## config.mk

```make
export PLATFORM = asap7
export DESIGN_NAME = nexus_ex_mem_stage
export DESIGN_NICKNAME = d
export VERILOG_FILES = /design/src/rtl/nexus_pkg.sv /design/src/rtl/nexus_flag_reg.sv /design/src/rtl/nexus_ex_mem_stage.sv
export SDC_FILE = /design/constraint.sdc
export NUM_CORES = 1
export LEC_CHECK = 0
export BUFFER_PORTS_ARGS = -buffer_cell BUFx3_ASAP7_75t_R
export CORE_UTILIZATION = 53
export CORNER = TC
export CTS_BUF_LIST = BUFx4_ASAP7_75t_R
export DETAILED_ROUTE_END_ITERATION = 7
export PLACE_DENSITY = 0.8
export SYNTH_ARGS = -nofsm -noshare
export SYNTH_HDL_FRONTEND = slang
export SYNTH_SLANG_ARGS = --single-unit
```

## constraint.sdc

```tcl
# times in ps, capacitances in fF
create_clock -name clk -period 840 [get_ports clk]
set_clock_uncertainty 5 [all_clocks]
set_input_delay 0 -clock clk [delete_from_list [all_inputs] [get_ports clk]]
set_output_delay 0 -clock clk [all_outputs]
set_load 5 [all_outputs]
```

## src/rtl/nexus_pkg.sv

```systemverilog
// Shared definitions for the nexus EX/MEM stage: ALU op codes, flag bit
// positions, buffer state encoding and the per-op flag update mask.
package nexus_pkg;

    localparam int DATA_W = 16;

    localparam logic [3:0] OP_ADD  = 4'b0000;
    localparam logic [3:0] OP_SUB  = 4'b0001;
    localparam logic [3:0] OP_AND  = 4'b0010;
    localparam logic [3:0] OP_OR   = 4'b0011;
    localparam logic [3:0] OP_XOR  = 4'b0100;
    localparam logic [3:0] OP_INC  = 4'b0101;
    localparam logic [3:0] OP_SHL  = 4'b0110;
    localparam logic [3:0] OP_NOT  = 4'b0111;
    localparam logic [3:0] OP_CMP  = 4'b1000;
    localparam logic [3:0] OP_SHR  = 4'b1001;
    localparam logic [3:0] OP_DEC  = 4'b1010;
    localparam logic [3:0] OP_MOV  = 4'b1011;
    localparam logic [3:0] OP_ROL  = 4'b1100;
    localparam logic [3:0] OP_NOP  = 4'b1101;
    localparam logic [3:0] OP_LDI  = 4'b1110;
    localparam logic [3:0] OP_PASS = 4'b1111;

    localparam int FLAG_N = 3;
    localparam int FLAG_Z = 2;
    localparam int FLAG_C = 1;
    localparam int FLAG_V = 0;

    typedef enum logic [1:0] {
        ST_EMPTY = 2'd0,
        ST_ONE   = 2'd1,
        ST_TWO   = 2'd2
    } buf_state_t;

    typedef struct packed {
        logic [DATA_W-1:0] result;
        logic              wb_en;
        logic              mem_rd;
        logic              mem_wr;
        logic [DATA_W-1:0] store_data;
    } ex_payload_t;

    // Which of {N,Z,C,V} an op is allowed to overwrite; cleared bits keep their value.
    function automatic logic [3:0] flag_mask(input logic [3:0] op);
        logic [3:0] m;
        case (op)
            OP_ADD, OP_SUB, OP_CMP:                          m = 4'b1111;
            OP_SHR, OP_ROL, OP_SHL:                          m = 4'b1110;
            OP_AND, OP_OR, OP_XOR, OP_INC, OP_NOT,
            OP_DEC, OP_MOV:                                  m = 4'b1100;
            default:                                         m = 4'b0000;
        endcase
        return m;
    endfunction

endpackage

```

## src/rtl/nexus_flag_reg.sv

```systemverilog
// Committed NZCV flag register; merges new ALU flags under the per-op mask.
module nexus_flag_reg
    import nexus_pkg::*;
(
    input  logic       clk,
    input  logic       rst,
    input  logic       commit,
    input  logic [3:0] alu_op,
    input  logic       n,
    input  logic       z,
    input  logic       c,
    input  logic       v,
    output logic [3:0] flags
);

    logic [3:0] mask;
    logic [3:0] raw;
    logic [3:0] merged;
    logic [3:0] flags_q;

    always_comb begin
        mask   = flag_mask(alu_op);
        raw    = {n, z, c, v};
        merged = (raw & mask) | (flags_q & ~mask);
    end

    always_ff @(posedge clk) begin
        if (rst) begin
            flags_q <= 4'b0000;
        end else if (commit) begin
            flags_q <= merged;
        end
    end

    assign flags = flags_q;

endmodule

```

## src/rtl/nexus_ex_mem_stage.sv

```systemverilog
// EX/MEM boundary: two-entry in-order skid buffer plus committed flag register.
// Define NEXUS_EXMEM_FWD_EN to expose the head entry as a forwarding source.
module nexus_ex_mem_stage
    import nexus_pkg::*;
#(
    parameter int RD_W = 3
) (
    input  logic              clk,
    input  logic              rst,
    input  logic              in_valid,
    output logic              in_ready,
    input  logic [3:0]        in_alu_op,
    input  logic [DATA_W-1:0] in_result,
    input  logic              in_n,
    input  logic              in_z,
    input  logic              in_c,
    input  logic              in_v,
    input  logic              in_set_flags,
    input  logic [RD_W-1:0]   in_rd,
    input  logic              in_wb_en,
    input  logic              in_mem_rd,
    input  logic              in_mem_wr,
    input  logic [DATA_W-1:0] in_store_data,
    input  logic              flush,
    output logic              out_valid,
    input  logic              out_ready,
    output logic [DATA_W-1:0] out_result,
    output logic [RD_W-1:0]   out_rd,
    output logic              out_wb_en,
    output logic              out_mem_rd,
    output logic              out_mem_wr,
    output logic [DATA_W-1:0] out_store_data,
`ifdef NEXUS_EXMEM_FWD_EN
    output logic              fwd_valid,
    output logic [RD_W-1:0]   fwd_rd,
    output logic [DATA_W-1:0] fwd_result,
`endif
    output logic [3:0]        flags_nzcv,
    output logic              carry_out
);

    buf_state_t        state_q;
    buf_state_t        state_d;
    logic              in_ready_q;
    logic              accept;
    logic              emit;
    logic              load_head;
    logic              load_skid;
    logic              promote_skid;
    logic              flag_commit;

    ex_payload_t       in_pl;
    ex_payload_t       head_pl_p1;
    ex_payload_t       skid_pl_p1;
    logic [RD_W-1:0]   head_rd_p1;
    logic [RD_W-1:0]   skid_rd_p1;

    assign in_pl = '{result:     in_result,
                     wb_en:      in_wb_en,
                     mem_rd:     in_mem_rd,
                     mem_wr:     in_mem_wr,
                     store_data: in_store_data};

    assign accept = in_valid && in_ready_q;
    assign emit   = out_valid && out_ready;

    always_ff @(posedge clk) begin
        if (rst) begin
            state_q    <= ST_EMPTY;
            in_ready_q <= 1'b0;
        end else begin
            state_q    <= state_d;
            in_ready_q <= (state_d != ST_TWO);
        end
    end

    always_comb begin
        state_d      = state_q;
        load_head    = 1'b0;
        load_skid    = 1'b0;
        promote_skid = 1'b0;
        case (state_q)
            ST_EMPTY: begin
                if (accept) begin
                    state_d   = ST_ONE;
                    load_head = 1'b1;
                end
            end
            ST_ONE: begin
                case ({accept, emit})
                    2'b10: begin
                        state_d   = ST_TWO;
                        load_skid = 1'b1;
                    end
                    2'b01: state_d = ST_EMPTY;
                    2'b11: begin
                        state_d   = ST_ONE;
                        load_head = 1'b1;
                    end
                    default: state_d = ST_ONE;
                endcase
            end
            ST_TWO: begin
                // in_ready is low here, so only draining is possible
                if (emit) begin
                    state_d      = ST_ONE;
                    promote_skid = 1'b1;
                end
            end
            default: state_d = ST_EMPTY;
        endcase
        if (flush) begin
            state_d      = ST_EMPTY;
            load_head    = 1'b0;
            load_skid    = 1'b0;
            promote_skid = 1'b0;
        end
    end

    always_comb begin
        out_valid = (state_q != ST_EMPTY);
        in_ready  = in_ready_q;
    end

    // p1: head and skid payload registers
    always_ff @(posedge clk) begin
        if (rst) begin
            head_pl_p1 <= '0;
            head_rd_p1 <= '0;
            skid_pl_p1 <= '0;
            skid_rd_p1 <= '0;
        end else begin
            if (load_head) begin
                head_pl_p1 <= in_pl;
                head_rd_p1 <= in_rd;
            end else if (promote_skid) begin
                head_pl_p1 <= skid_pl_p1;
                head_rd_p1 <= skid_rd_p1;
            end
            if (load_skid) begin
                skid_pl_p1 <= in_pl;
                skid_rd_p1 <= in_rd;
            end
        end
    end

    assign out_result     = head_pl_p1.result;
    assign out_rd         = head_rd_p1;
    assign out_wb_en      = head_pl_p1.wb_en;
    assign out_mem_rd     = head_pl_p1.mem_rd;
    assign out_mem_wr     = head_pl_p1.mem_wr;
    assign out_store_data = head_pl_p1.store_data;

`ifdef NEXUS_EXMEM_FWD_EN
    // Loads have no value yet at this stage, so they are not forwardable.
    assign fwd_valid  = out_valid && head_pl_p1.wb_en && !head_pl_p1.mem_rd;
    assign fwd_rd     = head_rd_p1;
    assign fwd_result = head_pl_p1.result;
`endif

    // Flags commit in program order at accept; a flushed instruction never commits.
    assign flag_commit = accept && in_set_flags && !flush;

    nexus_flag_reg u_flag_reg (
        .clk    (clk),
        .rst    (rst),
        .commit (flag_commit),
        .alu_op (in_alu_op),
        .n      (in_n),
        .z      (in_z),
        .c      (in_c),
        .v      (in_v),
        .flags  (flags_nzcv)
    );

    assign carry_out = flags_nzcv[FLAG_C];

endmodule

```

Word-level counts from Yosys, hierarchy flattened:

Memory sizes are Yosys's and may differ from the RTL's.
Index checks and enable logic that the tools add are counted.

* equality and inequality tests: 6
* multiplexer cells: 19
* bitwise gates (word level): 4
* reductions and logical operators: 8

Operators with widths (number)
* two-way mux 35 bit: 2
* two-way mux 1 bit: 9
* bitwise AND 4 bit: 2
* == test 2 bit (second input constant): 3
* two-way mux 2 bit: 3
* two-way mux 3 bit: 2
* case mux 2 bit (3 select lines): 1
* == test 2 x 1 -> 1 bit (second input constant): 2
* logical AND 1 bit: 4
* inverter 4 bit: 1
* OR 4 bit: 1
* case mux 2 bit (2 select lines): 1
* nonzero test 2 bit: 2
* zero test 2 bit: 1
* != test 2 bit (second input constant): 1
* case mux 1 bit (2 select lines): 1
* zero test 1 bit: 1

* bits in registers: 83
* memory bits (read-only): 64
* output and inout port bits: 45
* memories kept: 1

Memories
* (name not given): depth 16, bits a word 4, rd ports 1, clocked after Yosys merged registers in 0, write ports 0, RTL line nexus_pkg.sv:46 `case (op)`

Longest topological paths before layout:

Gate-level depths: netlist (run 1).

* depth after elaboration: 7
* mapped depth: 8
* mapped depth without buffers: 4

By module:

From an unflattened synthesis (run 1), not the netlist that was laid out.

* cell total of the unflattened synthesis: 437
* area, all modules: 56.672 um^2

Modules (own cells, without submodules)
* nexus_ex_mem_stage: instances 1, cells an instance 408, area each 53.304 um^2, seq. area each 23.036 um^2
* nexus_flag_reg: instances 1, cells an instance 29, area each 3.368 um^2, seq. area each 1.166 um^2

Worst setup path before layout (run 1):

No wires, ideal clock.

* kind: reg2reg
* from: reg state_q[1]
* to: reg head_pl_p1 (netlist bit out_result[10])
* library setup time: 20.3 ps
* arrival time: 251.2 ps
* path slack: 563.5 ps
* stages on the path, launching flop included: 7
* buffers on the path: 2
* period minus slack after synthesis: 276.5 ps
* cell sequence: DFFHQNx1 -> INVx1 -> OR5x1 -> BUFx3 -> AOI21x1 -> BUFx6f -> AO32x2

* longest elaborated chain between the ends: 7
* elaborated cells on any way between the ends: 14
* classes of those cells: eq/ne: 3; mux: 7; reduce/logical: 4

RTL lines
* from (decl): RTL line nexus_ex_mem_stage.sv:42 `buf_state_t state_q;`
* from (signal assigned): RTL line nexus_ex_mem_stage.sv:72 `state_q <= state_d;`
* nonzero test 2 bit: RTL line nexus_ex_mem_stage.sv:121 `out_valid = (state_q != ST_EMPTY);`
* logical AND 1 bit: RTL line nexus_ex_mem_stage.sv:65 `assign emit = out_valid && out_ready;`
* == test 2 bit: RTL line nexus_ex_mem_stage.sv:90 `case ({accept, emit})`
* two-way mux 1 bit: RTL line nexus_ex_mem_stage.sv:90
* case mux 1 bit (2 select lines): RTL line nexus_ex_mem_stage.sv:82 `case (state_q)`
* two-way mux 1 bit: RTL line nexus_ex_mem_stage.sv:112 `if (flush) begin`
* two-way mux 35 bit or nonzero test 2 bit (tied branches)
* to (signal assigned): RTL line nexus_ex_mem_stage.sv:134 `head_pl_p1 <= in_pl;`
* to (signal assigned): RTL line nexus_ex_mem_stage.sv:137 `head_pl_p1 <= skid_pl_p1;`
* to (decl): RTL line nexus_ex_mem_stage.sv:53 `ex_payload_t head_pl_p1;`

Several ways; a longest one is shown, not always the timed one.
A chain may end at the register's enable or synchronous reset.

Worst setup path in the final report (run 1):

* from: reg state_q[0]
* to: reg skid_rd_p1[0]

* longest elaborated chain between the ends: 6
* elaborated cells on any way between the ends: 7
* classes of those cells: eq/ne: 2; mux: 3; reduce/logical: 2

RTL lines
* nonzero test 2 bit: RTL line nexus_ex_mem_stage.sv:121
* logical AND 1 bit: RTL line nexus_ex_mem_stage.sv:65
* == test 2 bit: RTL line nexus_ex_mem_stage.sv:90
* two-way mux 1 bit: RTL line nexus_ex_mem_stage.sv:90
* two-way mux 1 bit (*): RTL line nexus_ex_mem_stage.sv:82
* two-way mux 1 bit (*): RTL line nexus_ex_mem_stage.sv:112
* to (signal assigned): RTL line nexus_ex_mem_stage.sv:142 `skid_rd_p1 <= in_rd;`
* to (decl): RTL line nexus_ex_mem_stage.sv:56 `logic [RD_W-1:0] skid_rd_p1;`

Mark *: on every way between the ends. The rest lies on a longest branch, timed or not.

==> flow_metrics.py, run 1 <==
metrics = {
    "outcome": {
        "status": "finished, final reports clean",
    },
    "yosys": {
        "yosys.area.top_type": "DFFHQNx1",
        "yosysSeqAreaShare": 0.426,
        "synthesis.area_um2": 56.8,
        "yosysWarningCount": 1,
        "synthAdderAreaFrac": 0,
        "yosys.area_share.simple": 0.269,
        "syn_nets": 488,
        "synth_compound_area_frac": 0.207,
        "synth_xor_area_frac": 0,
        "ys_types": 27,
        "synth_comb_area_leader": "simple AND/OR/NAND/NOR gates",
        "yosysMostFrequentCell": "DFFHQNx1",
        "netlist_instances": 436,
        "ys_top_cells_by_area": "DFFHQNx1, NAND2x1, OA211x2",
        "yosysTopAreaCellShare": 0.426,
        "synth_top_flop_cell": "DFFHQNx1",
        "postSynth.asyncResetShare": 0,
        "synth.avg_cell_area_um2": 0.130,
        "yosys-top-cells-count": "DFFHQNx1, NAND2x1, INVx1, OA211x2",
        "ys_ff_latch": 83,
    },
    "detailed_routing": {
        "drtPass1Iterations": 4,
        "drtIter0Drc": 116,
        "ant_nets": 0,
        "wirelength_um": 1160,
        "vias": 4550,
        "wire_per_inst_um": 1.60,
        "viasPerCell": 6.28,
        "drcViolationCount": 0,
    },
    "placed_design": {
        "place_area_um2": 64.6,
        "dp.cells": 577,
        "gp_congestion": 0.512,
        "place_ws_ps": 385,
        "dp_hpwl_um": 677,
        "port_buffers": 96,
    },
    "grt": {
        "grt_max_degree": 79,
        "grt_overflow": 0,
        "grt_pass1_vias": 4430,
        "grt_use_total": 0.0940,
        "grt_pass1_wl_um": 1920,
    },
    "floorplan": {
        "die_x_um": 12.3,
        "coreArea_um2": 106,
        "start_util": 0.536,
        "ios": 97,
        "die_area_um2": 152,
        "row_count": 38,
        "die_h_um": 12.3,
    },
    "timing": {
        "tns_ps": 0,
        "worstMarginPinSlew_ps": 271,
        "rsz0062_at_grt": "no",
        "period_needed_ps": 446,
        "slew-limit-headroom": 0.153,
        "setup_ws_ps": 394,
        "finalSetupViolations": 0,
        "hold_viol": 0,
        "fmax_mhz": 2240,
        "min_period_over_period": 0.531,
        "finalMaxSlewViolations": 0,
        "holdWs_ps": 1.30,
    },
    "cts": {
        "clock_latency_ps": 62,
        "htree_levels": 3,
        "cts_made_buffers": 9,
        "postCtsSetupBuffers": 0,
        "numClockSinks": 83,
        "root_buffer": "BUFx4",
        "cts_hold_buf": 120,
        "cts_tree": "built",
        "cts-resized-gates": 0,
        "clock_path_buffers": 2,
        "path_clk_slew_ps": 24,
    },
    "layout": {
        "final_cells": 724,
        "fin_nets": 697,
        "final_util": 0.714,
        "syn_to_final_growth_pct": 33.2,
        "layout-drive-gt1-share": 0.568,
        "fin_area_um2": 75.6,
        "diodes": 0,
    },
    "critical_path": {
        "arrival_ps": 490,
        "r2r_start": "state_q[0]$_SDFF_PP0_",
        "rr_endpoint": "skid_rd_p1[0]$_SDFFE_PP0P_",
        "required_ps": 884,
        "crit_slowest_cell": "OR5x1",
        "cp_cell_sequence": "OR2x2 -> OR5x1 -> BUFx3 -> NAND2x1 -> OA211x2 -> BUFx2",
        "r2r_cells": 6,
        "start_kind": "register",
        "critPathMaxFanout": 56,
        "cp_top_family": "simple AND/OR/NAND/NOR gates",
        "cpPeakStageDelay_ps": 113,
        "r2r_slack_ps": 394,
        "cp-end-kind": "register",
        "worstSetupPathType": "reg2reg",
        "critical_path_buf_inv_count": 2,
    },
    "pwr": {
        "comb_power_share": 0.146,
        "switching_share": 0.248,
        "leakage_nw": 77.8,
        "p_switching_mw": 0.0529,
        "power_frac_seq": 0.561,
        "power_mw": 0.213,
        "ir_drop_uv": 1330,
        "power_density_nw_per_um2": 2820,
        "intPower_mw": 0.160,
        "p_clk_frac": 0.293,
    },
    "hold_path": {
        "worstHoldPathType": "in2reg",
        "hold_end": "state_q[1]$_SDFF_PP0_",
        "worstHoldPathCells": 2,
        "hold_start": "rst",
    },
    "flow_run": {
        "maxCapViolCount": 0,
    },
}
==> power groups by stage <==
| stage | clock [mW] | sequential (mW) | combinational (mW) |
|---|---|---|---|
| 3_5_place_dp | 0 | 0.125 | 0.0234 |
| 4_1_cts | 0.0629 | 0.119 | 0.0301 |
| 2_1_floorplan | 0 | 0.124 | 0.0150 |
| 5_1_grt | 0.0666 | 0.120 | 0.0325 |
| 3_3_place_gp | 0 | 0.124 | 0.0230 |
| 6_report | 0.0624 | 0.119 | 0.0311 |
==> logic make-up (layout without fill, tap and decap cells) <==
kind of cell | count (synthesis) | after routing
DFF | 83 | 83
AOI/OAI and AO/OA | 94 | 94
buffers and inverters | 88 | 300
and+or+nand+nor | 171 | 171
==> sequential cells by signal, indices dropped and copies added, names as in the netlist <==
register / cells
out_mem_rd: 1
skid_rd_p1: 3
out_mem_wr: 1
u_flag_reg.flags: 4
out_result: 16
out_store_data: 16
state_q: 2
in_ready: 1
skid_pl_p1: 35
out_rd: 3
out_wb_en: 1
==> cells in the final DEF (no fill, tap or decap) <==
master and count:
AO21x1 2, AND3x1 2, OR3x1 1, INVx2 2, NOR2x2 1, AOI211x1 2
OA211x2 43, DFFHQNx1 83, BUFx10 1, OR5x1 5, AOI221x1 1, BUFx4 11
OR2x2 39, AO32x1 6, INVx1 54, AOI21x1 2, AND2x4 1, AO211x2 2
OR4x1 2, OA21x2 4, INVx5 1, OAI21x1 2, AND5x1 1, AO32x2 30
AND2x2 2, NAND2x1 78, BUFx2 133, BUFx3 98, NOR2x1 39
==> per-layer routing <==
layer,GRT usage,vias to the layer above,wire length [um]
M5,0.0268,0,40
M6,0,0,0
M3,0.198,255,583
M2,0.201,2360,412
M4,0.0315,56,119
M7,0,-,0
M1,-,1879,-
==> cell type report <==
cell class                 count  area (um^2)
sequential                    83         24.2
multi-input combinational    265         27.0
clock inverter                 3        0.219
clock buffer                  11         1.12
inverter                      54         2.36
fill                         527         30.2
timing repair buffer         232         18.5
tap                           76         2.22
==> how the worst max path moves through the flow <==
stage	depth (start not counted)	endpoint	start	slack (ps)
3_3_place_gp	5	out_store_data[12]$_SDFFE_PP0P_	state_q[0]$_SDFF_PP0_	357
4_1_cts	6	out_result[12]$_SDFFE_PP0P_	state_q[0]$_SDFF_PP0_	386
2_1_floorplan	6	out_result[10]$_SDFFE_PP0P_	state_q[1]$_SDFF_PP0_	564
3_5_place_dp	6	out_result[2]$_SDFFE_PP0P_	state_q[0]$_SDFF_PP0_	385
6_report	6	skid_rd_p1[0]$_SDFFE_PP0P_	state_q[0]$_SDFF_PP0_	394
5_1_grt	6	out_result[12]$_SDFFE_PP0P_	state_q[0]$_SDFF_PP0_	365
No activity file was read; power rests on OpenSTA's default activity.
==> run 2, diff against run 1 <==
--- a/config.mk
+++ b/config.mk
@@ -6,7 +6,7 @@
 export NUM_CORES = 1
 export LEC_CHECK = 0
 export BUFFER_PORTS_ARGS = -buffer_cell BUFx3_ASAP7_75t_R
-export CORE_UTILIZATION = 53
+export CORE_UTILIZATION = 51
 export CORNER = TC
 export CTS_BUF_LIST = BUFx4_ASAP7_75t_R
 export DETAILED_ROUTE_END_ITERATION = 7
==> constraint.sdc (replaced) <==
# times in ps, capacitances in fF
create_clock -name clk -period 410 [get_ports clk]
set_clock_uncertainty 5 [all_clocks]
set_input_delay 0 -clock clk [delete_from_list [all_inputs] [get_ports clk]]
set_output_delay 0 -clock clk [all_outputs]
set_load 5 [all_outputs]
==> run 2 against run 1 <==
Combinational power up 100%. Critical path depth fell by 1. Via count is 1.2% higher. Sequential share of layout area decreased by 0.28 points. Routed wire length increased by 0.43%. First-iteration DRC count rose by 5.2%. Worst setup slack lost 320 ps. Highest routed layer unchanged.
==> flow_metrics.py, run 2 (synthesis gave the netlist of run 1 again) <==
metrics = {
    "grt": {
        "grt_use_total": 0.0902,
        "grt_overflow": 0,
        "m4_usage": 0.0263,
        "grt_max_degree": 45,
        "use_m2": 0.203,
        "grt_pass1_vias": 4515,
        "grt_pass1_wl_um": 1960,
        "use_m3": 0.177,
        "top_usage_layer": "M2",
    },
    "timing": {
        "fmax_mhz": 3000,
        "rsz0062_at_grt": "no",
        "period_needed_ps": 333,
        "worstMarginPinSlew_ps": 251,
        "hold_viol": 0,
        "finalMaxSlewViolations": 0,
        "tns_ps": 0,
        "finalSetupViolations": 0,
        "min_period_over_period": 0.813,
        "slew-limit-headroom": 0.217,
        "holdWs_ps": 0.0457,
    },
    "floorplan": {
        "row_count": 38,
        "die_area_um2": 157,
        "die_x_um": 12.5,
        "die_h_um": 12.5,
        "coreArea_um2": 107,
        "ios": 97,
        "start_util": 0.528,
    },
    "layout": {
        "fin_area_um2": 76.3,
        "layout.cells.most_common": "BUFx2",
        "largest_register_ffs": 35,
        "final_cells": 735,
        "diodes": 0,
        "fillers": 529,
        "syn_to_final_growth_pct": 34.4,
        "most-common-layout-cells": "BUFx2, BUFx3, DFFHQNx1, NAND2x1, INVx1",
        "layout-drive-gt1-share": 0.575,
        "final_util": 0.710,
        "fin_nets": 706,
        "regMostFlops": "skid_pl_p1",
    },
    "pwr": {
        "ir_drop_uv": 3090,
        "switching_share": 0.260,
        "power_density_nw_per_um2": 5760,
        "p_clk_frac": 0.298,
        "power_frac_seq": 0.557,
        "leakage_nw": 78.6,
        "p_switching_mw": 0.114,
        "comb_power_share": 0.145,
        "intPower_mw": 0.325,
    },
    "cts": {
        "path_clk_slew_ps": 26,
        "cts-resized-gates": 0,
        "cts_made_buffers": 9,
        "postCtsSetupBuffers": 0,
        "numClockSinks": 83,
        "htree_levels": 3,
        "root_buffer": "BUFx4",
        "cts_tree": "built",
        "clock_path_buffers": 2,
        "clock_latency_ps": 64,
    },
    "detailed_routing": {
        "wirelength_um": 1160,
        "drcViolationCount": 0,
        "vias": 4605,
        "wire_per_inst_um": 1.58,
        "ant_nets": 0,
        "drtPass1Iterations": 2,
        "drtIter0Drc": 122,
        "viasPerCell": 6.27,
    },
    "critical_path": {
        "cp-end-kind": "register",
        "cpPeakStageDelay_ps": 86,
        "critPathMaxFanout": 40,
        "cp_top_family": "simple AND/OR/NAND/NOR gates",
        "worstSetupPathType": "reg2reg",
        "critical_path_buf_inv_count": 1,
        "cp_cell_sequence": "NOR2x2 -> OR5x1 -> BUFx3 -> OR2x2 -> AO32x2",
        "crit_slowest_cell": "DFFHQNx1",
        "start_kind": "register",
        "required_ps": 464,
        "arrival_ps": 388,
    },
    "outcome": {
        "status": "finished, final reports clean",
    },
    "placed_design": {
        "place_area_um2": 64.8,
        "gp_congestion": 0.528,
        "port_buffers": 96,
        "dp_hpwl_um": 687,
        "dp.cells": 581,
    },
    "hold_path": {
        "worstHoldPathType": "in2reg",
    },
    "flow_run": {
        "maxCapViolCount": 0,
    },
}
run 2: what timing repair did:
action                                  4_1_cts  5_1_grt
hold endpoints to repair                     83       23
hold buffers                                120       18
endpoints found under the setup margin        0        0
run 2: final timing paths:
check | start | endpoint | slack [ps] | cells past startpoint
setup / recovery | state_q[0]$_SDFF_PP0_ | out_store_data[13]$_SDFFE_PP0P_ | 77 | 5
setup reg to reg | state_q[0]$_SDFF_PP0_ | out_store_data[13]$_SDFFE_PP0P_ | 77 | 5
hold / removal | in_set_flags | u_flag_reg.flags[0]$_SDFFE_PP0P_ | 0.05 | 5
hold reg to reg | out_result[4]$_SDFFE_PP0P_ | out_result[4]$_SDFFE_PP0P_ | 57 | 1
run 2: layout make-up:
type                            count  area, um^2  share of cell area
Timing Repair Buffer              241        19.1               0.250
Tap cell                           76        2.22              0.0291
Sequential cell                    83        24.2               0.317
Clock buffer                       10        1.02              0.0134
Multi-Input combinational cell    265        27.0               0.354
Inverter                           54        2.36              0.0310
Clock inverter                      6       0.394             0.00516
run 2: per-stage QoR:
| step | power (mW) | worst slack [ps] |
|---|---|---|
| after floorplan | 0.285 | 134 |
| after global placement | 0.302 | 94.7 |
| after detailed placement | 0.303 | 88.0 |
| after CTS | 0.438 | 83.1 |
| after global routing | 0.451 | 67.7 |
| final | 0.439 | 76.6 |
run 2: routing by layer:
metal	up-vias	wire, um
M7	-	0
M6	0	0
M5	0	46
M4	55	106
M3	262	556
M2	2389	451
M1	1899	-
run 2: worst reg2reg max path: stages, from the launching register on:
cell,delay [ps]
DFFHQNx1,86
NOR2x2,23
OR5x1,64
BUFx3,62
OR2x2,55
AO32x2,35
run 2: power groups by stage:
stage               registers (mW)  clock network (mW)  logic (mW)
global placement             0.255                   0      0.0472
floorplan                    0.255                   0      0.0308
CTS                          0.245               0.132      0.0613
detailed placement           0.255                   0      0.0475
finish                       0.245               0.131      0.0637
global route                 0.245               0.140      0.0668
==> run 3, diff against run 2 <==
==> constraint.sdc (replaced) <==
# times in ps, capacitances in fF
create_clock -name clk -period 280 [get_ports clk]
set_clock_uncertainty 5 [all_clocks]
set_input_delay 0 -clock clk [delete_from_list [all_inputs] [get_ports clk]]
set_output_delay 0 -clock clk [all_outputs]
set_load 5 [all_outputs]
==> run 3 against run 2 <==
The flow now finishes with violations (negative setup slack). Sequential share of layout area down 1.0 points. Sequential cell count unchanged. Combinational power is 71% higher. Routed wire length increased by 13%. Worst setup slack got worse by 77 ps. Critical path depth is the same. Largest cell class unchanged. Clock power grew 48%. Register-to-register slack got worse by 77 ps. Via count up 4.2%. Utilization increased by 2.3 points.
==> flow_metrics.py, run 3 (synthesis gave the netlist of run 1 again) <==
metrics = {
    "outcome": {
        "status": "complete, but fails checks",
        "violations": "negative setup slack",
    },
    "timing": {
        "min_period_over_period": 1.00,
        "fmax_mhz": 3570,
        "holdWs_ps": 2.41,
        "period_needed_ps": 280,
        "setup_ws_ps": -0.0521,
        "hold_viol": 0,
        "finalSetupViolations": 1,
        "finalMaxSlewViolations": 0,
        "slew-limit-headroom": 0.630,
        "worstMarginPinSlew_ps": 119,
        "rsz0062_at_grt": "yes",
    },
    "critical_path": {
        "critPathMaxFanout": 29,
        "worstSetupPathType": "reg2reg",
        "start_kind": "register",
        "required_ps": 334,
        "cp-end-kind": "register",
        "cp_cell_sequence": "NOR2x2 -> OR5x2 -> BUFx16f -> OR2x2 -> AO32x2",
        "arrival_ps": 334,
        "crit_slowest_cell": "OR5x2",
        "cpPeakStageDelay_ps": 73,
    },
    "cts": {
        "clock_path_buffers": 2,
        "numClockSinks": 83,
        "clock_latency_ps": 63,
        "cts_made_buffers": 9,
        "path_clk_slew_ps": 26,
        "cts_tree": "built",
        "htree_levels": 3,
        "root_buffer": "BUFx4",
    },
    "floorplan": {
        "ios": 97,
        "row_count": 38,
        "coreArea_um2": 107,
        "die_x_um": 12.5,
        "die_area_um2": 157,
        "die_h_um": 12.5,
        "start_util": 0.528,
    },
    "layout": {
        "layout.cells.most_common": "BUFx2",
        "regMostFlops": "skid_pl_p1",
        "largest_register_ffs": 35,
        "diodes": 0,
        "final_cells": 748,
        "most-common-layout-cells": "BUFx2, BUFx3, DFFHQNx1, NAND2x1, INVx1",
        "layout-drive-gt1-share": 0.589,
        "syn_to_final_growth_pct": 38.8,
        "fin_area_um2": 78.8,
        "fin_nets": 719,
    },
    "detailed_routing": {
        "viasPerCell": 6.42,
        "drcViolationCount": 0,
        "wl_m3_um": 662,
        "wire_per_inst_um": 1.76,
        "routedLengthm2_um": 460,
        "vias": 4799,
        "drtPass1Iterations": 4,
        "wirelength_um": 1320,
        "dr_wl_m4_um": 145,
        "ant_nets": 0,
        "drtIter0Drc": 57,
    },
    "pwr": {
        "p_clk_frac": 0.294,
        "ir_drop_uv": 4240,
        "comb_power_share": 0.165,
        "intPower_mw": 0.483,
        "switching_share": 0.269,
        "power_density_nw_per_um2": 8390,
        "power_frac_seq": 0.541,
        "p_switching_mw": 0.178,
        "leakage_nw": 82.5,
    },
    "flow_run": {
        "maxCapViolCount": 0,
    },
    "grt": {
        "grt_use_total": 0.0952,
        "grt_pass1_vias": 4636,
        "grt_overflow": 0,
        "grt_max_degree": 42,
        "grt_pass1_wl_um": 2020,
    },
    "placed_design": {
        "dp.cells": 589,
        "gp_congestion": 0.526,
        "dp_hpwl_um": 716,
        "place_area_um2": 66.0,
        "port_buffers": 96,
        "place_ws_ps": -2.30,
    },
    "hold_path": {
        "worstHoldPathType": "in2reg",
    },
}
-- run 3: metal layers --
metal,vias to the layer above,GRT usage,share of wire
M1,1926,-,-
M6,0,0,0
M3,337,0.200,0.50
M5,0,0.0335,0.035
M4,60,0.0317,0.11
M7,-,0,0
M2,2476,0.197,0.35
-- run 3: power by group through the flow --
stage,Sequential (mW),Combinational [mW],Clock [mW]
detailed placement,0.373,0.0731,0
CTS,0.358,0.101,0.195
floorplan,0.373,0.0450,0
global route,0.358,0.113,0.204
finish,0.358,0.109,0.194
global placement,0.373,0.0724,0
-- run 3: what timing repair did --
action / in CTS / in global routing
endpoints found under the hold margin: 83 / 15
pin swaps: 1 / 9
setup buffers: 0 / 1
endpoints found under the setup margin: 22 / 40
hold buffers: 122 / 15
cloned: 1 / 4
gates resized for setup: 4 / 17
-- run 3: worst paths after layout --
path                                   start                          endpoint  slack [ps]  cells past startpoint
setup / recovery       state_q[0]$_SDFF_PP0_        out_result[3]$_SDFFE_PP0P_       -0.05                      5
hold / removal                  in_set_flags  u_flag_reg.flags[0]$_SDFFE_PP0P_           2                      5
hold reg to reg   out_result[4]$_SDFFE_PP0P_        out_result[4]$_SDFFE_PP0P_          56                      1
setup reg to reg       state_q[0]$_SDFF_PP0_        out_result[3]$_SDFFE_PP0P_       -0.05                      5
-- run 3: area by class of cell --
class	instances	area, um^2
timing repair buffer	253	21.3
fill	489	28.7
inverter	54	2.38
tap	76	2.22
clock buffer	9	0.919
clock inverter	7	0.539
multi-input combinational	266	27.3
sequential	83	24.2
-- run 3: stage by stage --
stage	util	power [mW]	TNS, ps
after floorplan	-	0.418	0
after CTS	0.712	0.654	0
final	0.733	0.661	-0.0521
after global routing	0.733	0.675	-80.4
after detailed placement	0.614	0.446	-25.2
after global placement	0.614	0.445	0
-- run 3: worst max-delay path, delay by kind of cell (launching register included) --
family                 cells  cell delay, ps
AOI/OAI and AO/OA          1              34
buffers and inverters      1              33
DFF                        1              72
and+or+nand+nor            3             121
